Note: the PDK is modified. The flow below ran on IHP SG13G2 with a modified .lib file, in which the cells' delays, pin capacitances and power were randomly rescaled. The results are therefore not those of the original IHP SG13G2. The other PDK files (.lef, .gds, wire RC) are unchanged.

File: config.mk
export PLATFORM = ihp-sg13g2
export DESIGN_NAME = regfile_write_arbiter
export DESIGN_NICKNAME = d
export VERILOG_FILES = /design/src/rtl/regfile_pkg.sv /design/src/rtl/rr_arbiter.sv /design/src/rtl/regfile_write_arbiter.sv
export SDC_FILE = /design/constraint.sdc
export NUM_CORES = 1
export LEC_CHECK = 0
export BUFFER_PORTS_ARGS = -buffer_cell sg13g2_buf_2
export CORE_ASPECT_RATIO = 1.5
export CORE_MARGIN = 20
export CORE_UTILIZATION = 39
export CTS_CLUSTER_DIAMETER = 150
export DETAILED_ROUTE_END_ITERATION = 10
export LIB_FILES = /design/modified/sg13g2_stdcell_typ_1p20V_25C.lib
export PLACE_DENSITY = 0.8
export SLEW_MARGIN = 20
export SYNTH_ARGS = -nofsm -noshare
export SYNTH_HDL_FRONTEND = slang
export SYNTH_SLANG_ARGS = --single-unit
export TNS_END_PERCENT = 50
File: constraint.sdc
create_clock -name clock -period 2.2 [get_ports clock]
set_input_delay 0.44 -clock clock [delete_from_list [all_inputs] [get_ports clock]]
set_output_delay 0.44 -clock clock [all_outputs]
set_load 0.05 [all_outputs]
File: src/rtl/regfile_pkg.sv
// Shared definitions for the register-file write-port arbiter and its
// round-robin arbiter core: register geometry, the PC register index and
// the grant index type with its wrap helper.
package regfile_pkg;

    localparam int REG_ADDR_W = 4;
    localparam int REG_DATA_W = 32;
    localparam logic [REG_ADDR_W-1:0] REG_PC_IDX = 4'hF;

    // Wide enough for up to 8 requesters.
    typedef logic [2:0] grant_idx_t;

    // Next round-robin pointer after cur won. The wrap is explicit so that
    // non-power-of-two requester counts never leave an out-of-range pointer.
    function automatic grant_idx_t rr_next(input grant_idx_t cur, input int num_req);
        if (int'(cur) >= num_req - 1) begin
            return '0;
        end
        return cur + 3'd1;
    endfunction

endpackage

File: src/rtl/rr_arbiter.sv
// Round-robin arbiter core. Scans the request vector starting at ptr,
// wrapping modulo NUM_REQ, and returns a one-hot grant for the first set
// request plus its binary index. Purely combinational and reusable for
// other shared ports. ptr must be below NUM_REQ.
module rr_arbiter
    import regfile_pkg::*;
#(
    parameter int NUM_REQ = 3
) (
    input  logic [NUM_REQ-1:0] req,
    input  grant_idx_t         ptr,
    output logic [NUM_REQ-1:0] grant,
    output grant_idx_t         winner,
    output logic               any_grant
);

    localparam int IDX_W = (NUM_REQ > 1) ? $clog2(NUM_REQ) : 1;

    logic [3:0]       pos;
    logic [IDX_W-1:0] idx;

    // Walk the requesters in priority order starting at ptr; first hit wins.
    always_comb begin
        grant     = '0;
        winner    = '0;
        any_grant = 1'b0;
        pos       = '0;
        idx       = '0;
        for (int off = 0; off < NUM_REQ; off++) begin
            pos = {1'b0, ptr} + 4'(off);
            if (pos >= 4'(NUM_REQ)) begin
                pos = pos - 4'(NUM_REQ);
            end
            idx = pos[IDX_W-1:0];
            if (!any_grant && req[idx]) begin
                any_grant  = 1'b1;
                grant[idx] = 1'b1;
                winner     = grant_idx_t'(pos);
            end
        end
    end

endmodule

File: src/rtl/regfile_write_arbiter.sv
// Shares the single register-file write port between NUM_REQ writeback
// requesters using a round-robin valid/ready handshake. The winning write
// is registered for one cycle and then presented on isWrite/A3/writeData.
// write_count tracks every write presented to the register file.
//
// Optional feature: define REGFILE_PC_PROTECT_EN to drop writes to R15 (the
// PC, owned by fetch logic). A dropped write still completes its handshake
// but leaves isWrite low, pulses pc_write_drop and does not count.
// NUM_REQ is legal from 2 to 8.
module regfile_write_arbiter
    import regfile_pkg::*;
#(
    parameter int NUM_REQ = 3,
    parameter int ADDR_W  = REG_ADDR_W,
    parameter int DATA_W  = REG_DATA_W,
    parameter int CNT_W   = 16
) (
    input  logic                      clock,
    input  logic                      reset,
    input  logic [NUM_REQ-1:0]        req_valid,
    input  logic [NUM_REQ*ADDR_W-1:0] req_addr,
    input  logic [NUM_REQ*DATA_W-1:0] req_data,
    output logic [NUM_REQ-1:0]        req_ready,
    output logic                      isWrite,
    output logic [ADDR_W-1:0]         A3,
    output logic [DATA_W-1:0]         writeData,
    output grant_idx_t                grant_id,
    output logic [CNT_W-1:0]          write_count,
    output logic                      pc_write_drop
);

    grant_idx_t          rr_ptr;
    logic [NUM_REQ-1:0]  grant_p0;
    grant_idx_t          winner_p0;
    logic                any_p0;
    logic                xfer_p0;
    logic                pc_hit_p0;
    logic                commit_p0;
    logic [ADDR_W-1:0]   win_addr_p0;
    logic [DATA_W-1:0]   win_data_p0;

    rr_arbiter #(
        .NUM_REQ (NUM_REQ)
    ) u_rr_arbiter (
        .req       (req_valid),
        .ptr       (rr_ptr),
        .grant     (grant_p0),
        .winner    (winner_p0),
        .any_grant (any_p0)
    );

    // Grants are suppressed while reset is held so nobody believes it transferred.
    assign req_ready = reset ? '0 : grant_p0;
    assign xfer_p0   = any_p0 && !reset;

    // One-hot mux of the winning requester's address and data.
    always_comb begin
        win_addr_p0 = '0;
        win_data_p0 = '0;
        for (int i = 0; i < NUM_REQ; i++) begin
            if (grant_p0[i]) begin
                win_addr_p0 = req_addr[i*ADDR_W +: ADDR_W];
                win_data_p0 = req_data[i*DATA_W +: DATA_W];
            end
        end
    end

`ifdef REGFILE_PC_PROTECT_EN
    assign pc_hit_p0 = (win_addr_p0 == ADDR_W'(REG_PC_IDX));
`else
    assign pc_hit_p0 = 1'b0;
`endif

    assign commit_p0 = xfer_p0 && !pc_hit_p0;

    // ---- p0 -> p1: register the winning write and advance the pointer ----
    always_ff @(posedge clock or posedge reset) begin
        if (reset) begin
            isWrite   <= 1'b0;
            A3        <= '0;
            writeData <= '0;
            grant_id  <= '0;
            rr_ptr    <= '0;
        end else begin
            isWrite <= commit_p0;
            if (xfer_p0) begin
                A3        <= win_addr_p0;
                writeData <= win_data_p0;
                grant_id  <= winner_p0;
                rr_ptr    <= rr_next(winner_p0, NUM_REQ);
            end
        end
    end

    // Count moves together with isWrite rising for each presented write, wrapping freely.
    always_ff @(posedge clock or posedge reset) begin
        if (reset) begin
            write_count <= '0;
        end else if (commit_p0) begin
            write_count <= write_count + 1'b1;
        end
    end

`ifdef REGFILE_PC_PROTECT_EN
    // One-cycle flag marking a handshake whose R15 write was discarded.
    always_ff @(posedge clock or posedge reset) begin
        if (reset) begin
            pc_write_drop <= 1'b0;
        end else begin
            pc_write_drop <= xfer_p0 && pc_hit_p0;
        end
    end
`else
    assign pc_write_drop = 1'b0;
`endif

endmodule

File: ihp-sg13g2_excerpts/config.mk
# Excerpt of ihp-sg13g2/config.mk
# The design's config.mk overrides what is set with ?=.
export DONT_USE_CELLS += \
sg13g2_lgcp_1 \
sg13g2_sighold \
sg13g2_slgcp_1 \
sg13g2_dfrbp_2
export IO_PLACER_V ?= Metal2
export IO_PLACER_H ?= Metal3
export CORE_MARGIN ?= 17.5
export PLACE_DENSITY ?= 0.65
export MIN_ROUTING_LAYER    ?= Metal2
export MAX_ROUTING_LAYER    ?= Metal5
File: ihp-sg13g2_excerpts/tech.lef
# Excerpt of ihp-sg13g2/lef/sg13g2_tech.lef
LAYER Metal2
  TYPE ROUTING ;
  DIRECTION VERTICAL ;
  PITCH 0.48 ;
  WIDTH 0.20 ;
END Metal2
LAYER Metal3
  TYPE ROUTING ;
  DIRECTION HORIZONTAL ;
  PITCH 0.42 ;
  WIDTH 0.20 ;
END Metal3
LAYER Metal4
  TYPE ROUTING ;
  DIRECTION VERTICAL ;
  PITCH 0.48 ;
  WIDTH 0.20 ;
END Metal4
LAYER Metal5
  TYPE ROUTING ;
  DIRECTION HORIZONTAL ;
  PITCH 0.42 ;
  WIDTH 0.20 ;
END Metal5
# Excerpt of ihp-sg13g2/lef/sg13g2_stdcell.lef
SITE CoreSite
  CLASS CORE ;
  SIZE 0.48 BY 3.78 ;
END CoreSite
File: ihp-sg13g2_excerpts/setRC.tcl
# Excerpt of ihp-sg13g2/setRC.tcl
# Resistance in kohm and capacitance in pF, per um of wire. Final timing uses extracted values instead.
set_layer_rc -layer Metal2 -resistance 2.53519E-03 -capacitance 1.69121E-04
set_layer_rc -layer Metal3 -resistance 1.54329E-03 -capacitance 1.82832E-04
set_layer_rc -layer Metal4 -resistance 6.31424E-04 -capacitance 1.66454E-04
set_layer_rc -layer Metal5 -resistance 6.84051E-04 -capacitance 8.57431E-05
set_wire_rc -signal -resistance 2.07259E-03 -capacitance 1.73072E-04
set_wire_rc -clock -resistance 2.48603E-03 -capacitance 1.44812E-04
File: ihp-sg13g2_excerpts/modified/cells.lib
/* Modified .lib (not the original IHP SG13G2 values) */
/* Excerpt of the modified library that the flow read. It holds, for a selection of cell families,
   the type with the most instances after synthesis of the first run. Some cells of the worst setup
   path after layout of the first run are included. Delay tables are given for some arcs of that
   path, cut to the rows and columns near its slews and loads. Of an arc's conditions, only those
   that set its delay on the path are kept. The other tables are samples, cut to their first index
   points. Everything else is left out. */
/* /design/modified/sg13g2_stdcell_typ_1p20V_25C.lib (modified) */
library (sg13g2_stdcell_typ_1p20V_25C) {
  delay_model : table_lookup;
  capacitive_load_unit (1,pf);
  leakage_power_unit : "1pW";
  time_unit : "1ns";
  voltage_unit : "1V";
  nom_voltage : 1.2;
  power_lut_template (POWER_7x7ds1) {
    variable_1 : input_transition_time;
    variable_2 : total_output_net_capacitance;
  }
  lu_table_template (TIMING_DELAY_7x7ds1) {
    variable_1 : input_net_transition;
    variable_2 : total_output_net_capacitance;
  }
  power_lut_template (passive_POWER_7x1ds1) {
    variable_1 : input_transition_time;
  }
  cell (sg13g2_a221oi_1) {
    area : 14.5152;
    pin (Y) {
      direction : "output";
      function : "!((A1*A2)+(B1*B2)+C1)";
      max_capacitance : 0.3;
      timing () {
        related_pin : "B2";
        timing_sense : negative_unate;
        timing_type : combinational;
        when : "(A1 * !A2 * B1 * !C1)";
        cell_rise (TIMING_DELAY_7x7ds1) {
          index_1 ("0.0186, 0.0966");
          index_2 ("0.0234, 0.039, 0.0648");
          values ( \
            "0.190278, 0.275375, 0.41589", \
            "0.209306, 0.294609, 0.435494" \
          );
        }
      }
    }
    pin (A1) {
      direction : "input";
      capacitance : 0.00287755;
      rise_capacitance : 0.00285301;
      fall_capacitance : 0.00290209;
    }
    pin (A2) {
      direction : "input";
      capacitance : 0.0029124;
      rise_capacitance : 0.00295924;
      fall_capacitance : 0.00286556;
    }
    pin (B1) {
      direction : "input";
      capacitance : 0.00283679;
      rise_capacitance : 0.00282872;
      fall_capacitance : 0.00284486;
    }
    pin (B2) {
      direction : "input";
      capacitance : 0.00292997;
      rise_capacitance : 0.00299269;
      fall_capacitance : 0.00286726;
    }
    pin (C1) {
      direction : "input";
      capacitance : 0.00277022;
      rise_capacitance : 0.00284537;
      fall_capacitance : 0.00269508;
    }
  }
  cell (sg13g2_a22oi_1) {
    area : 10.8486;
    cell_leakage_power : 198.577;
    pin (Y) {
      direction : "output";
      function : "!((A1*A2)+(B1*B2))";
      max_capacitance : 0.3;
      internal_power () {
        related_pin : "B2";
        rise_power (POWER_7x7ds1) {
          index_1 ("0.0186, 0.0966, 0.174");
          index_2 ("0.001, 0.0234");
          values ( \
            "0.00416912, 0.0045628", \
            "0.00374248, 0.00419849", \
            "0.00382691, 0.00416722" \
          );
        }
      }
    }
    pin (A1) {
      direction : "input";
      capacitance : 0.0030105;
      rise_capacitance : 0.00298815;
      fall_capacitance : 0.00303285;
    }
    pin (A2) {
      direction : "input";
      capacitance : 0.00300282;
      rise_capacitance : 0.00305265;
      fall_capacitance : 0.002953;
    }
    pin (B1) {
      direction : "input";
      capacitance : 0.00294673;
      rise_capacitance : 0.0030798;
      fall_capacitance : 0.00281368;
    }
    pin (B2) {
      direction : "input";
      capacitance : 0.00292493;
      rise_capacitance : 0.00298643;
      fall_capacitance : 0.00286344;
    }
  }
  cell (sg13g2_and2_1) {
    area : 9.072;
    cell_leakage_power : 162.38;
    pin (X) {
      direction : "output";
      function : "(A*B)";
      max_capacitance : 0.3;
      timing () {
        related_pin : "B";
        timing_sense : positive_unate;
        timing_type : combinational;
        cell_rise (TIMING_DELAY_7x7ds1) {
          index_1 ("0.174, 0.3294");
          index_2 ("0.001, 0.0234, 0.039");
          values ( \
            "0.086002, 0.135583, 0.166175", \
            "0.107285, 0.158633, 0.18917" \
          );
        }
      }
    }
    pin (A) {
      direction : "input";
      capacitance : 0.00216118;
      rise_capacitance : 0.00216271;
      fall_capacitance : 0.00215963;
    }
    pin (B) {
      direction : "input";
      capacitance : 0.0021557;
      rise_capacitance : 0.00220107;
      fall_capacitance : 0.00211033;
    }
  }
  cell (sg13g2_buf_1) {
    area : 7.2576;
    cell_leakage_power : 208.499;
    pin (X) {
      direction : "output";
      function : "A";
      max_capacitance : 0.3;
    }
    pin (A) {
      direction : "input";
      capacitance : 0.00271607;
      rise_capacitance : 0.00275128;
      fall_capacitance : 0.00268086;
    }
  }
  cell (sg13g2_buf_2) {
    area : 9.072;
    pin (X) {
      direction : "output";
      function : "A";
      max_capacitance : 0.6;
      timing () {
        related_pin : "A";
        timing_sense : positive_unate;
        timing_type : combinational;
        cell_fall (TIMING_DELAY_7x7ds1) {
          index_1 ("0.0186, 0.0966");
          index_2 ("0.001, 0.0468, 0.078");
          values ( \
            "0.0360181, 0.0723151, 0.0930465", \
            "0.0574239, 0.0944879, 0.115269" \
          );
        }
      }
    }
    pin (A) {
      direction : "input";
      capacitance : 0.00314311;
      rise_capacitance : 0.0031956;
      fall_capacitance : 0.00309062;
    }
  }
  cell (sg13g2_dfrbpq_1) {
    area : 48.9888;
    cell_leakage_power : 857.667;
    pin (Q) {
      direction : "output";
      function : "IQ";
      max_capacitance : 0.3;
      timing () {
        related_pin : "CLK";
        timing_sense : non_unate;
        timing_type : rising_edge;
        cell_rise (TIMING_DELAY_7x7ds1) {
          index_1 ("0.0186, 0.0966, 0.174");
          index_2 ("0.001, 0.0234, 0.039");
          values ( \
            "0.135991, 0.192754, 0.230439", \
            "0.168678, 0.225941, 0.263727", \
            "0.19101, 0.248168, 0.285944" \
          );
        }
      }
    }
    pin (CLK) {
      direction : "input";
      capacitance : 0.00335131;
      rise_capacitance : 0.00359291;
      fall_capacitance : 0.00306944;
      internal_power () {
        rise_power (passive_POWER_7x1ds1) {
          index_1 ("0.0186, 0.0966, 0.174");
          values ( \
            "0.0167911, 0.016204, 0.0162441" \
          );
        }
      }
    }
    pin (D) {
      direction : "input";
      capacitance : 0.00171774;
      rise_capacitance : 0.00170553;
      fall_capacitance : 0.00172996;
    }
    pin (RESET_B) {
      direction : "input";
      capacitance : 0.00615486;
      rise_capacitance : 0.00616687;
      fall_capacitance : 0.00614484;
    }
    ff (IQ,IQN) {
      clear : "RESET_B'";
      clocked_on : "CLK";
      next_state : "D";
    }
  }
  cell (sg13g2_inv_1) {
    area : 5.4432;
    cell_leakage_power : 93.2447;
    pin (Y) {
      direction : "output";
      function : "!(A)";
      max_capacitance : 0.3;
      timing () {
        related_pin : "A";
        timing_sense : negative_unate;
        timing_type : combinational;
        cell_rise (TIMING_DELAY_7x7ds1) {
          index_1 ("0.0186, 0.0966");
          index_2 ("0.001, 0.0234, 0.039");
          values ( \
            "0.0187139, 0.0772562, 0.116605", \
            "0.0362484, 0.115915, 0.156831" \
          );
        }
      }
    }
    pin (A) {
      direction : "input";
      capacitance : 0.00352696;
      rise_capacitance : 0.00359062;
      fall_capacitance : 0.00346332;
    }
  }
  cell (sg13g2_nand2_1) {
    area : 7.2576;
    cell_leakage_power : 104.807;
    pin (Y) {
      direction : "output";
      function : "!(A*B)";
      max_capacitance : 0.3;
      timing () {
        related_pin : "A";
        timing_sense : negative_unate;
        timing_type : combinational;
        cell_rise (TIMING_DELAY_7x7ds1) {
          index_1 ("0.0186, 0.0966");
          index_2 ("0.001, 0.0234, 0.039");
          values ( \
            "0.0190831, 0.0729627, 0.109281", \
            "0.0367127, 0.108791, 0.146404" \
          );
        }
      }
    }
    pin (A) {
      direction : "input";
      capacitance : 0.00245304;
      rise_capacitance : 0.00248849;
      fall_capacitance : 0.00241759;
    }
    pin (B) {
      direction : "input";
      capacitance : 0.0025314;
      rise_capacitance : 0.00263163;
      fall_capacitance : 0.00243117;
    }
  }
  cell (sg13g2_nor2_2) {
    area : 10.8864;
    cell_leakage_power : 212.302;
    pin (Y) {
      direction : "output";
      function : "!(A+B)";
      max_capacitance : 0.3;
      timing () {
        related_pin : "A";
        timing_sense : negative_unate;
        timing_type : combinational;
        cell_rise (TIMING_DELAY_7x7ds1) {
          index_1 ("0.0186, 0.0966");
          index_2 ("0.001, 0.0234, 0.039");
          values ( \
            "0.0326975, 0.0881485, 0.125795", \
            "0.0520643, 0.113625, 0.151932" \
          );
        }
      }
    }
    pin (A) {
      direction : "input";
      capacitance : 0.00725415;
      rise_capacitance : 0.007197;
      fall_capacitance : 0.0073113;
    }
    pin (B) {
      direction : "input";
      capacitance : 0.0070054;
      rise_capacitance : 0.0071889;
      fall_capacitance : 0.00682189;
    }
  }
  cell (sg13g2_o21ai_1) {
    area : 9.072;
    cell_leakage_power : 214.022;
    pin (Y) {
      direction : "output";
      function : "!((A1+A2)*B1)";
      max_capacitance : 0.3;
      timing () {
        related_pin : "A1";
        timing_sense : negative_unate;
        timing_type : combinational;
        cell_rise (TIMING_DELAY_7x7ds1) {
          index_1 ("0.0186, 0.0966, 0.174");
          index_2 ("0.001, 0.0234");
          values ( \
            "0.0634994, 0.212446", \
            "0.0905809, 0.24323", \
            "0.10819, 0.269577" \
          );
        }
      }
      internal_power () {
        related_pin : "B1";
        rise_power (POWER_7x7ds1) {
          index_1 ("0.0186, 0.0966, 0.174");
          index_2 ("0.001, 0.0234, 0.039");
          values ( \
            "0.00220946, 0.00287948, 0.00286953", \
            "0.00200937, 0.00257155, 0.00262239", \
            "0.00220282, 0.00238282, 0.00256072" \
          );
        }
      }
    }
    pin (A1) {
      direction : "input";
      capacitance : 0.00357384;
      rise_capacitance : 0.00367203;
      fall_capacitance : 0.00347566;
    }
    pin (A2) {
      direction : "input";
      capacitance : 0.00354104;
      rise_capacitance : 0.00373919;
      fall_capacitance : 0.00334288;
    }
    pin (B1) {
      direction : "input";
      capacitance : 0.00340221;
      rise_capacitance : 0.0034976;
      fall_capacitance : 0.00330682;
    }
  }
  cell (sg13g2_or2_1) {
    area : 9.072;
    cell_leakage_power : 140.172;
    pin (X) {
      direction : "output";
      function : "(A+B)";
      max_capacitance : 0.3;
      timing () {
        related_pin : "B";
        timing_sense : positive_unate;
        timing_type : combinational;
        cell_fall (TIMING_DELAY_7x7ds1) {
          index_1 ("0.0186, 0.0966, 0.174");
          index_2 ("0.001, 0.0234");
          values ( \
            "0.0808553, 0.141747", \
            "0.110898, 0.172604", \
            "0.132206, 0.195336" \
          );
        }
      }
    }
    pin (A) {
      direction : "input";
      capacitance : 0.00316;
      rise_capacitance : 0.0031479;
      fall_capacitance : 0.00317208;
    }
    pin (B) {
      direction : "input";
      capacitance : 0.00294031;
      rise_capacitance : 0.00300667;
      fall_capacitance : 0.00287395;
    }
  }
  cell (sg13g2_tielo) {
    area : 7.2576;
    cell_leakage_power : 86.1935;
    pin (L_LO) {
      direction : "output";
      function : "0";
    }
  }
  cell (sg13g2_xnor2_1) {
    area : 14.5152;
    cell_leakage_power : 344.738;
    pin (Y) {
      direction : "output";
      function : "!(A^B)";
      max_capacitance : 0.3;
      timing () {
        related_pin : "A";
        timing_sense : non_unate;
        timing_type : combinational;
        cell_rise (TIMING_DELAY_7x7ds1) {
          index_1 ("0.0186, 0.0966, 0.174");
          index_2 ("0.001, 0.0234");
          values ( \
            "0.0359014, 0.123034", \
            "0.0540789, 0.144265", \
            "0.0653712, 0.162602" \
          );
        }
      }
    }
    pin (A) {
      direction : "input";
      capacitance : 0.00680237;
      rise_capacitance : 0.00684253;
      fall_capacitance : 0.00676221;
    }
    pin (B) {
      direction : "input";
      capacitance : 0.00615686;
      rise_capacitance : 0.00618263;
      fall_capacitance : 0.00613108;
    }
  }
}
# results with the modified .lib
==> Yosys cells after proc, flatten, opt, wreduce, memory -nomap -nowiden <==
Index checks and enable logic that the tools add are counted.
{ "totals": {"register_bits": 59, "output_inout_bits": 60} }
{ "op_classes": {"add_sub_neg": 7, "order_cmp": 10, "n_mux": 35, "bitwise": 2, "reduce_logical": 9} }
{ "ops": {"columns": ["op", "n"], "rows": [
  ["$mux 32", 3],
  ["$mux 3", 12],
  ["$add 16x1->16 const B", 1],
  ["$mux 4", 3],
  ["$mux 1", 11],
  ["$lt 2x3->1 const B", 3],
  ["$sub 3x2->3 const B", 3],
  ["$ge 4x2->1 const B", 2],
  ["$bmux 1 s2", 3],
  ["$demux 1 s2", 3],
  ["$ge 2x1->1 const B", 3],
  ["$ge 3x2->1 const B", 2],
  ["$logic_and 1x1->1", 6],
  ["$or 3x3->3", 2],
  ["$add 3x1->4 const B", 1],
  ["$add 3x2->4 const B", 1],
  ["$add 3x1->3 const B", 1],
  ["$logic_not 1->1", 3]
]} }

==> Depth between registers and ports, before layout <==
Gate-level depths: netlist of the first run.
{ "depth": {"word_depth": 15, "depth_mapped": 7, "mapped_depth_nobuf": 5} }

==> Modules after synthesis <==
A second synthesis of the first run with hierarchy kept.
{ "hier_totals": {"hier_cells": 312, "area_unflattened_um2": 5417.7} }
{ "modules_own_cells": {"columns": ["module", "n_inst", "cells_each", "area_per_inst_um2", "seq_area_each_um2"], "rows": [
  ["regfile_write_arbiter", 1, 280, 5071.2, 2841.4],
  ["rr_arbiter", 1, 32, 346.5, 0.0]
]} }

==> Worst setup path before layout of the first run <==
No wires, ideal clock.
{ "synth_timing": {"kind": "input to output", "start": "input port reset", "end": "output port req_ready[0]", "t_arrival_ns": 1.702, "t_required_ns": 1.760, "path_slack_ns": 0.058, "path_stages": 4, "path_buffers": 2, "cell_sequence": "inv_1 -> and2_1 -> buf_2 -> buf_2"} }
{ "synth_via": {"elab_chain_cells": 1} }
{ "synth_lines": {"columns": ["element", "line_no", "text"], "rows": [
  ["start: declaration", "regfile_write_arbiter.sv:19", "input logic reset,"],
  ["$mux 3", "regfile_write_arbiter.sv:53", "assign req_ready = reset ? '0 : grant_p0;"],
  ["end: declaration", "regfile_write_arbiter.sv:23", "output logic [NUM_REQ-1:0] req_ready,"]
]} }
No other way between the ends.

==> Final worst setup path of the first run <==
{ "layout_timing": {"start": "input port req_valid[2]", "end": "output port req_ready[0]"} }
{ "layout_via": {"elab_chain_cells": 10, "elab_cells_between_ends": 18} }
{ "layout_lines": {"columns": ["element", "line_no", "text"], "rows": [
  ["start: declaration", "regfile_write_arbiter.sv:20", "input logic [NUM_REQ-1:0] req_valid,"],
  ["$bmux 1 s2", "rr_arbiter.sv:35", "if (!any_grant && req[idx]) begin"],
  ["$mux 1 (not written as such)", "rr_arbiter.sv:35", null],
  ["$mux 1", "rr_arbiter.sv:35", null],
  ["$logic_not 1->1", "rr_arbiter.sv:35", null],
  ["$logic_and 1x1->1", "rr_arbiter.sv:35", null],
  ["$mux 1", "rr_arbiter.sv:35", null],
  ["$logic_not 1->1", "rr_arbiter.sv:35", null],
  ["$logic_and 1x1->1", "rr_arbiter.sv:35", null],
  ["$mux 3 (*)", "rr_arbiter.sv:35", null],
  ["$mux 3 (*)", "regfile_write_arbiter.sv:53", null]
]} }
Every way passes the cells marked *; elsewhere a longest branch is shown, timed or not. The select of a mux whose other input is x is not followed.

==> The excerpt's cells in the synthesized netlist of the first run <==
{ "synth_cells_by_type": {"columns": ["cell", "n", "area_um2"], "rows": [
  ["a22oi_1", 68, 737.7],
  ["dfrbpq_1", 58, 2841.4],
  ["o21ai_1", 32, 290.3],
  ["xnor2_1", 14, 203.2],
  ["buf_1", 12, 87.1],
  ["nand2_1", 11, 79.8],
  ["inv_1", 11, 59.9],
  ["buf_2", 9, 81.6],
  ["a221oi_1", 6, 87.1],
  ["and2_1", 5, 45.4],
  ["or2_1", 3, 27.2],
  ["nor2_2", 2, 21.8],
  ["tielo", 1, 7.3],
  ["types not in the excerpt (10)", 25, 274.0],
  ["total", 257, 4843.7]
]} }

==> Worst setup path after layout of the first run, arc by arc <==
Extracted parasitics: loads include the wires, and delays are computed at the effective capacitance, not at the whole load.
{ "layout_launch": {"kind": "input to output", "port_arrival_ns": 0.4400} }
{ "layout_arcs": {"columns": ["cell", "arc", "edge_in_out", "input_wire_delay_ns", "in_slew_ns", "fanout", "output_load_pF", "cell_delay_ns"], "rows": [
  ["buf_2", "A to X", "fall to fall", 0.0000, 0.0001, 5, 0.0215, 0.0469],
  ["or2_1", "B to X", "fall to fall", 0.0002, 0.0261, 1, 0.0069, 0.0998],
  ["a221oi_1", "B2 to Y", "fall to rise", 0.0001, 0.0357, 6, 0.0298, 0.2288],
  ["and2_1", "B to X", "rise to rise", 0.0006, 0.2617, 6, 0.0298, 0.1608],
  ["buf_2", "A to X", "rise to rise", 0.0006, 0.0909, 1, 0.0574, 0.1033]
]} }
{ "layout_path_end": {"t_arrival_ns": 1.0829, "t_required_ns": 1.7600, "path_slack_ns": 0.6771} }

# results with the modified .lib
==> summary.txt, run 1 <==
Status
  – Status: finished, violations left
  – Failing checks: max-fanout violations

Timing
  – Max-fanout violation count: 1
  – Max Slew Vio Count: 0
  – Final min period: 1523 ps
  – Max Clk Rate: 656.6 MHz
  – Setup TNS: 0 ps
  – Final hold vios: 0
  – Final setup viols: 0
  – RSZ-0062 raised after global routing: false
  – Max_slew headroom: 0.8956
  – Worst-margin pin slew: 261.7 ps
  – Fin Clk Skew: 2.679 ps
  – Fin crit share: 0.6922

Layout
  – Layout Nets: 575
  – # diodes: 0
  – Share of layout cells above drive strength 1: 0.4099
  – Area grow syn2layout: 42.68%

Hold path
  – Hold Crit Start: grant_id[2]$_DFFE_PP0P_
  – HP Class: register to register

Pwr
  – Overall Power: 4.657 mW
  – Switching power: 1.007 mW
  – Combinational group share of total power: 0.196
  – PD cells: 673.5 nW/µm²
  – VDD IR max: 0.006570 V
  – Clock Power Share: 0.231
  – LEAKAGE: 571.9 nW
  – Switching share of total power: 0.2163
  – Internal power: 3.649 mW
  – Sequential share of power: 0.572

Place
  – Routability cong.: 0.6007
  – HPWL after detailed placement: 11.72 mm
  – PortBufs: 171

Critical path
  – Max incr delay on CP: 230 ps
  – Crit Path Max Fanout: 6
  – Crit Reg-Reg Startpoint: rr_ptr[1]$_DFFE_PP0P_
  – CP startpoint kind: input pin
  – Worst path slowest cell: a221oi_1
  – Crit path launch: req_valid[2]
  – Critical Path RT: 1760 ps
  – CP most frequent cell: buf_2
  – Worst Path Arrival: 1080 ps
  – Critical path endpoint category: primary output
  – Worst Path Class, Setup: input pin to primary output
  – Critical Path, Cell by Cell: buf_2, or2_1, a221oi_1, and2_1, buf_2

Clock network
  – Clk sink count: 58
  – Clock transition at path regs: 20 ps
  – Quantity of hold-fixing buffers added after cts: 0
  – Clk root buf: buf_4
  – CTS buffer count: 17
  – CTS max path bufs: 2
  – TritonCTS clock tree: done
  – Post-CTS setup buffer count: 0
  – CTS H-tree lvls: 4
  – Post-cts resize count: 0
  – Skew-Pair Late Insertion Delay: 200 ps

Yosys
  – Compound-cell area share of the yosys netlist: 0.2445
  – Largest family of logic cells by synthesized area: compound AO/OA/AOI/OAI gates
  – Mux contribution to synthesized area: 0
  – Mapped Area: 4846 µm²
  – Synthesized flop and latch total: 58
  – Synth Area per Inst: 18.86 µm²
  – Seq/Total Area, Yosys: 0.5866
  – XOR/XNOR share of the synthesized area: 0.04795
  – Simple-Gate Fraction of Synth Area: 0.07230
  – Synth warn: 1
  – Syn_nets: 370
  – Synth cell types: 23
  – Cells after synthesis: 257

Route
  – Pre-antenna DRT Iters: 4
  – Antenna Nets Post-Route: 0
  – Vias: 2702
  – Number of remaining DRC errors: 0
  – WL final: 13.79 mm
  – Via-to-Cell Ratio: 5.798
  – Wire length per cell: 29.59 µm
  – 1st-iter DRT viols: 111

Run
  – Max-cap viol count: 0

Die
  – Die height: 176.5 µm
  – Ports: 173
  – Std cell rows: 35
  – Starting Density: 0.4038
  – Die X-Extent: 131.0 µm
  – DIE AREA: 23130 µm²
  – Core ar.: 12000 µm²
  – Tapcells: 0

Global routing
  – Vias in the first global route: 2817
  – Initial antenna violation count: 0
  – Largest net degree at the start of global routing: 17
  – All-Layer GR Usage: 0.08398
  – Global-route wire length before repair: 20.57 mm
  – Total grt overflow: 0
[kinds of logic (layout without fill, tap and decap cells)]
family / after synthesis / after routing
AOI/OAI and AO/OA: 112 / 112
xor gates and xnor gates: 16 / 16
buffers and inverters: 32 / 241
DFF: 58 / 58
other: 1 / 1
and+or+nand+nor: 38 / 38
[registers in the layout, indices dropped and copies added, names as in the netlist]
| name | count |
|---|---|
| grant_id | 3 |
| isWrite | 1 |
| write_count | 16 |
| writeData | 32 |
| rr_ptr | 2 |
| A3 | 4 |
[routing by layer]
layer	global-route usage	wire, µm
Metal2	0.2222	7810
Metal3	0.1255	5739
Metal4	0.001437	237
Metal5	0	0
[power by group through the flow]
stage                     combinational [mW]  clock [mW]  sequential [mW]
after floorplan                        0.258           0             2.97
after global placement                 0.901           0             2.67
after detailed placement               0.917           0             2.68
after CTS                              0.917        1.09             2.67
after global routing                   0.962        1.14             2.69
final                                  0.913        1.08             2.67
[stage by stage]
step,hold slack [ps],instances,util,setup WS (ps),cell area [µm²]
after floorplan,256.5,257,-,57.71,4846
after global placement,224.9,443,0.5407,698.6,6490
after detailed placement,226.2,443,0.5407,679.3,6490
after CTS,231.9,466,0.5761,677.5,6915
after global routing,238.5,466,0.5761,629.0,6915
final,227.9,466,0.5761,677.1,6915
[synth_stat cells]
master,n,area share
a21o_1,4,0.010
nor2b_1,2,0.0037
buf_1,12,0.018
and2_1,5,0.0094
nor3_2,1,0.0034
dfrbpq_1,58,0.59
and4_1,1,0.0030
xor2_1,2,0.0060
nor3_1,2,0.0037
xnor2_1,14,0.042
nor2_2,2,0.0045
a22oi_1,68,0.15
a21oi_1,2,0.0037
nand2_1,11,0.016
buf_2,9,0.017
inv_1,11,0.012
nand3_1,4,0.0075
or2_1,3,0.0056
nor2_1,1,0.0015
o21ai_1,32,0.060
a221oi_1,6,0.018
nand4_1,6,0.013
tielo,1,0.0015
[worst paths after layout]
kind | endpoint | slack, ps | cells after the start
worst max register to register | writeData[19]$_DFFE_PP0P_ | 1140 | 7
min in group asynchronous | writeData[8]$_DFFE_PP0P_ | 560 | 2
worst min-delay path | grant_id[2]$_DFFE_PP0P_ | 230 | 1
max in group asynchronous | isWrite$_DFF_PP0_ | 1270 | 5
worst max-delay path | req_ready[0] | 680 | 5
worst min register to register | grant_id[2]$_DFFE_PP0P_ | 230 | 1
[worst max-delay path: cells and delay by family]
| kind | cells | cell delay [ps] |
|---|---|---|
| simple gates | 2 | 260 |
| buf+inv | 2 | 150 |
| compound gates | 1 | 230 |
[layout by cell type, fill, tap and decap left out]
cell / instances
a21o_1: 4
dfrbpq_1: 58
buf_8: 16
xor2_1: 2
a21oi_1: 2
nor2b_1: 2
a22oi_1: 68
nand3_1: 4
buf_1: 36
tielo: 1
nor2_2: 2
xnor2_1: 14
nor3_2: 1
nor3_1: 2
buf_2: 171
nand2_1: 11
inv_1: 17
nor2_1: 1
and4_1: 1
buf_4: 1
o21ai_1: 32
nand4_1: 6
or2_1: 3
and2_1: 5
a221oi_1: 6
[area by class of cell]
type	instances	area (µm²)
clock buffers	17	391.9
inverters	11	59.88
clock inverters	6	32.66
multi-input cells	166	1769
repair buffers	207	1813
fillers	644	5088
flip-flops and latches	58	2841
tie cells	1	7.258
Note: power is estimated with default switching activity, not from simulation.
==> run 2, diff against run 1 <==
==> constraint.sdc (replaced) <==
create_clock -name clock -period 1.6 [get_ports clock]
set_input_delay 0.32 -clock clock [delete_from_list [all_inputs] [get_ports clock]]
set_output_delay 0.32 -clock clock [all_outputs]
set_load 0.05 [all_outputs]
# results with the modified .lib
==> run 2 against run 1 <==
  * The run still ends with max-fanout violations unresolved
  * Clock power grew 37%
  * Critical path depth increased by 1
  * Non-clock buffer count rose by 1
  * Via count increased by 2.2%
  * Sequential power grew 37%
  * Die area is the same
  * First-iteration DRC count up 1.8%
  * Sequential share of layout area fell by 0.086 points
  * Register-to-register slack worse by 580 ps
  * Power is 37% higher
==> summary.txt, run 2 (synthesis results as in run 1) <==
Critical path
  – Critical Path Sink: req_ready[0]
  – Worst Path Arrival: 900 ps
  – CP most frequent cell: buf_2
  – Crit path launch: req_valid[2]
  – R2r endpoint: writeData[23]$_DFFE_PP0P_
  – R2R setup slack: 560 ps
  – Critical path endpoint category: primary output
  – Critical Path RT: 1280 ps
  – Buf/Inv on CP: 3
  – CP delay by family, top: buffers and inverters
  – Worst Path Class, Setup: input pin to primary output
  – Max incr delay on CP: 140 ps
  – Worst path depth: 6
  – Worst path slowest cell: and2_1
  – CP startpoint kind: input pin
  – R2R depth: 8
  – Critical Path, Cell by Cell: buf_2, or2_1, a221oi_1, buf_1, and2_1, buf_2
  – Crit Reg-Reg Startpoint: rr_ptr[0]$_DFFE_PP0P_
  – Crit Path Max Fanout: 7

Die
  – Die X-Extent: 131.0 µm
  – Die height: 176.5 µm
  – Ports: 173
  – Core ar.: 12000 µm²
  – DIE AREA: 23130 µm²
  – Tapcells: 0
  – Std cell rows: 35
  – Starting Density: 0.4038

Clock network
  – Clk root buf: buf_4
  – CTS H-tree lvls: 4
  – Skew-Pair Late Insertion Delay: 190 ps
  – Clk sink count: 58
  – CTS buffer count: 17
  – Post-cts resize count: 0
  – Quantity of hold-fixing buffers added after cts: 0
  – Clock transition at path regs: 20 ps
  – Post-CTS setup buffer count: 0
  – TritonCTS clock tree: done
  – CTS max path bufs: 2

Place
  – Routability cong.: 0.6065
  – Post-DP Area: 6505 µm²
  – HPWL after detailed placement: 11.65 mm
  – PortBufs: 171

Layout
  – # diodes: 0
  – Layout Nets: 576
  – Final Instance Area: 6929 µm²
  – Most frequent cells in the layout: 174 x buf_2, 68 x a22oi_1, 58 x dfrbpq_1
  – Layout fillers: 642
  – Multi-input logic area: 1769 µm²
  – FF+latch area: 2841 µm²
  – Max reg flops: 32
  – Share of layout cells above drive strength 1: 0.4176
  – Largest Register: writeData
  – Area grow syn2layout: 42.98%
  – Commonest non-fill, non-tap cell in the layout: buf_2
  – Biggest regs: writeData (32), write_count (16), A3 (4)

Timing
  – RSZ-0062 raised after global routing: false
  – Final setup viols: 0
  – Worst-margin pin slew: 207.9 ps
  – Final min period: 1220 ps
  – Max_slew headroom: 0.9171
  – Max Slew Vio Count: 0
  – Fin crit share: 0.7628
  – Fin Clk Skew: 1.846 ps
  – Max-fanout violation count: 1
  – Max Clk Rate: 819.4 MHz
  – Final hold vios: 0
  – Setup TNS: 0 ps

Global routing
  – Largest net degree at the start of global routing: 17
  – Initial antenna violation count: 0
  – All-Layer GR Usage: 0.08345
  – Total grt overflow: 0
  – Vias in the first global route: 2808
  – Global-route wire length before repair: 20.68 mm

Hold path
  – HP Class: register to register

Status
  – Failing checks: max-fanout violations
  – Status: finished, violations left

Route
  – Vias: 2762
  – Number of remaining DRC errors: 0
  – Pre-antenna DRT Iters: 4
  – Via-to-Cell Ratio: 5.914
  – Antenna Nets Post-Route: 0
  – Wire length per cell: 29.94 µm
  – 1st-iter DRT viols: 113
  – WL final: 13.98 mm

Pwr
  – PD cells: 923.6 nW/µm²
  – Sequential share of power: 0.573
  – LEAKAGE: 573.8 nW
  – Internal power: 5.020 mW
  – VDD IR max: 0.01235 V
  – Clock Power Share: 0.231
  – Switching share of total power: 0.2156
  – Switching power: 1.380 mW
  – Combinational group share of total power: 0.196

Run
  – Max-cap viol count: 0
## run 2: changes by cell type in the layout (fill, tap and decap cells not counted)
cell	change
buf_1	-2
buf_2	+3
inv_1	-1
inv_2	+1
## run 2: power groups by stage
stage / Combinational [mW] / Sequential, mW / Clock, mW
after global routing: 1.32 / 3.70 / 1.56
after detailed placement: 1.26 / 3.68 / 0
after CTS: 1.26 / 3.67 / 1.51
after global placement: 1.24 / 3.67 / 0
after floorplan: 0.354 / 4.08 / 0
final: 1.25 / 3.67 / 1.48
## run 2: final cells by class
class / count / area share
Clock inverter: 6 / 0.004713
Tie cell: 1 / 0.001047
Clock buffer: 17 / 0.05656
Inverter: 11 / 0.008903
Sequential cell: 58 / 0.4101
Timing Repair Buffer: 208 / 0.2634
Multi-Input combinational cell: 166 / 0.2553
## run 2: worst register-to-register path: stages, from the launching register on
cell and delay (ps):
dfrbpq_1 160, nor2b_1 110, o21ai_1 70, a21oi_1 90, buf_1 130, buf_1 110
buf_1 100, a22oi_1 50, o21ai_1 90
## run 2: worst min-delay path by stage
stage,from,to,cells past startpoint
2_1_floorplan,rr_ptr[0]$_DFFE_PP0P_,rr_ptr[0]$_DFFE_PP0P_,2
3_3_place_gp,grant_id[2]$_DFFE_PP0P_,grant_id[2]$_DFFE_PP0P_,1
3_5_place_dp,grant_id[2]$_DFFE_PP0P_,grant_id[2]$_DFFE_PP0P_,1
4_1_cts,grant_id[2]$_DFFE_PP0P_,grant_id[2]$_DFFE_PP0P_,1
5_1_grt,req_addr[0],A3[0]$_DFFE_PP0P_,3
6_report,grant_id[2]$_DFFE_PP0P_,grant_id[2]$_DFFE_PP0P_,1
## run 2: stage by stage
step	total power, mW	std cells	setup WS, ps	utilization	hold WS [ps]
after CTS	6.438	467	364.1	0.5773	223.9
after global routing	6.578	467	320.1	0.5773	226.3
after detailed placement	4.941	444	359.7	0.5420	218.7
after global placement	4.913	444	386.9	0.5420	217.3
after floorplan	4.437	257	199.2	-	256.5
final	6.400	467	379.6	0.5773	220.4
## run 2: per-layer routing
metal	wire (µm)	GRT usage
Metal2	8103	0.2298
Metal5	0	0
Metal4	376	0.002259
Metal3	5501	0.1175
==> run 3, diff against run 2 <==
==> constraint.sdc (replaced) <==
create_clock -name clock -period 1.2 [get_ports clock]
set_input_delay 0.24 -clock clock [delete_from_list [all_inputs] [get_ports clock]]
set_output_delay 0.24 -clock clock [all_outputs]
set_load 0.05 [all_outputs]
# results with the modified .lib
==> run 3 against run 2 <==
  * The run still ends with max-fanout violations unresolved
  * Global-route usage rose by 0.16 points
  * Sequential share of layout area fell by 0.46 points
  * Via count decreased by 2.2%
  * Clock power is 33% higher
  * Die area unchanged
  * Largest cell class unchanged
  * Highest routed layer unchanged
==> summary.txt, run 3 (synthesis results as in run 1) <==
Clock network
  – Clock transition at path regs: 20 ps
  – CTS max path bufs: 2
  – Clk sink count: 58
  – Clk root buf: buf_4
  – CTS H-tree lvls: 4
  – Skew-Pair Late Insertion Delay: 200 ps
  – TritonCTS clock tree: done
  – CTS buffer count: 17

Layout
  – Largest Register: writeData
  – Layout Nets: 584
  – Layout Cells excl Fill: 475
  – Commonest non-fill, non-tap cell in the layout: buf_2
  – Final Instance Area: 7007 µm²
  – Biggest regs: writeData (32), write_count (16), A3 (4)
  – Layout fillers: 655
  – # diodes: 0
  – Max reg flops: 32
  – Most frequent cells in the layout: 171 x buf_2, 68 x a22oi_1, 58 x dfrbpq_1
  – Share of layout cells above drive strength 1: 0.4084
  – Area grow syn2layout: 44.59%

Pwr
  – Clock Power Share: 0.230
  – Combinational group share of total power: 0.198
  – Switching power: 1.850 mW
  – Switching share of total power: 0.2162
  – VDD IR max: 0.01361 V
  – PD cells: 1221 nW/µm²
  – Internal power: 6.706 mW
  – Sequential share of power: 0.572
  – LEAKAGE: 561.2 nW

Route
  – Antenna Nets Post-Route: 0
  – 1st-iter DRT viols: 185
  – Metal2 Routed Length: 8.439 mm
  – Wire length per cell: 30.04 µm
  – Top sig layer: Metal4
  – Via-to-Cell Ratio: 5.686
  – WL final: 14.27 mm
  – Vias: 2701
  – Pre-antenna DRT Iters: 4
  – Metal4 wire len: 312 µm
  – Number of remaining DRC errors: 0
  – Routed length on Metal3: 5.519 mm

Timing
  – RSZ-0062 raised after global routing: false
  – Final worst setup slack: 130.1 ps
  – Worst-margin pin slew: 210.8 ps
  – Post-Route Hold Slack: 157.5 ps
  – Final hold vios: 0
  – Max Slew Vio Count: 0
  – Final min period: 1070 ps
  – Setup TNS: 0 ps
  – Max_slew headroom: 0.9159
  – Final setup viols: 0
  – Max-fanout violation count: 1
  – Max Clk Rate: 934.7 MHz
  – Fin crit share: 0.8916
  – Fin Clk Skew: 3.656 ps

Place
  – HPWL after detailed placement: 12.13 mm
  – Routability cong.: 0.6121
  – Place WS: 177.6 ps
  – Post-DP Area: 6577 µm²
  – DP Cell Count: 452
  – PortBufs: 171

Die
  – Starting Density: 0.4038
  – Std cell rows: 35
  – Die height: 176.5 µm
  – Ports: 173
  – Die X-Extent: 131.0 µm
  – Tapcells: 0
  – Core ar.: 12000 µm²
  – DIE AREA: 23130 µm²

Run
  – Max-cap viol count: 0

Critical path
  – CP startpoint kind: register
  – Critical Path RT: 960 ps
  – Worst Path Class, Setup: register to primary output
  – Critical path endpoint category: primary output
  – Worst Path Arrival: 830 ps
  – Crit Path Max Fanout: 4
  – R2R depth: 7

Global routing
  – Largest net degree at the start of global routing: 17
  – Initial antenna violation count: 0
  – Total grt overflow: 0
  – All-Layer GR Usage: 0.08507
  – Vias in the first global route: 2843
  – Global-route wire length before repair: 20.78 mm

Status
  – Status: finished, violations left
  – Failing checks: max-fanout violations

Hold path
  – HP Class: input pin to register
  – Worst hold stages: 3
-- run 3: cell count changes in the layout (fill, tap and decap cells not counted), sizes merged --
cell,delta
buf,+8
-- run 3: metal layers --
| layer | up-vias | track usage |
|---|---|---|
| Metal5 | - | 0 |
| Metal1 | 1450 | - |
| Metal2 | 1185 | 0.2363 |
| Metal4 | 0 | 0 |
| Metal3 | 66 | 0.1199 |
-- run 3: worst max-delay path: stages (launching register included) --
cell and delay, ps:
dfrbpq_1 170, nor2b_1 110, o21ai_1 80, a21oi_2 90, and2_1 90, buf_2 90
-- run 3: area by class of cell --
type | count | area, µm² | area share
inverters | 11 | 65.32 | 0.009322
multi-input cells | 166 | 1774 | 0.2532
repair buffers | 216 | 1894 | 0.2703
flip-flops and latches | 58 | 2841 | 0.4055
clock buffers | 17 | 391.9 | 0.05593
tie cells | 1 | 7.258 | 0.001036
clock inverters | 6 | 32.66 | 0.004661
-- run 3: power by group through the flow --
stage | logic [mW] | registers, mW | clock network [mW]
after floorplan | 0.472 | 5.44 | 0
after global placement | 1.68 | 4.89 | 0
after detailed placement | 1.71 | 4.91 | 0
after CTS | 1.70 | 4.90 | 2.00
after global routing | 1.79 | 4.93 | 2.08
final | 1.69 | 4.89 | 1.97
-- run 3: worst paths after layout --
kind | startpoint | end | slack (ps)
worst max-delay path | rr_ptr[0]$_DFFE_PP0P_ | req_ready[2] | 130
worst min-delay path | req_addr[3] | A3[3]$_DFFE_PP0P_ | 160
worst max register to register | rr_ptr[0]$_DFFE_PP0P_ | writeData[28]$_DFFE_PP0P_ | 260
worst min register to register | grant_id[2]$_DFFE_PP0P_ | grant_id[2]$_DFFE_PP0P_ | 220
max in group asynchronous | reset | writeData[23]$_DFFE_PP0P_ | 610
min in group asynchronous | reset | rr_ptr[0]$_DFFE_PP0P_ | 240
-- run 3: timing repair --
| action | CTS | global route |
|---|---|---|
| endpoints found under the setup margin | 0 | 1 |
| gates resized for setup | 0 | 1 |
| hold buffers | 0 | 0 |
| setup buffers | 0 | 0 |
-- run 3: metrics by stage --
step,util,power (mW)
detailed placement,0.5480,6.616
finish,0.5838,8.556
global placement,0.5480,6.577
global route,0.5838,8.796
floorplan,-,5.914
CTS,0.5834,8.596
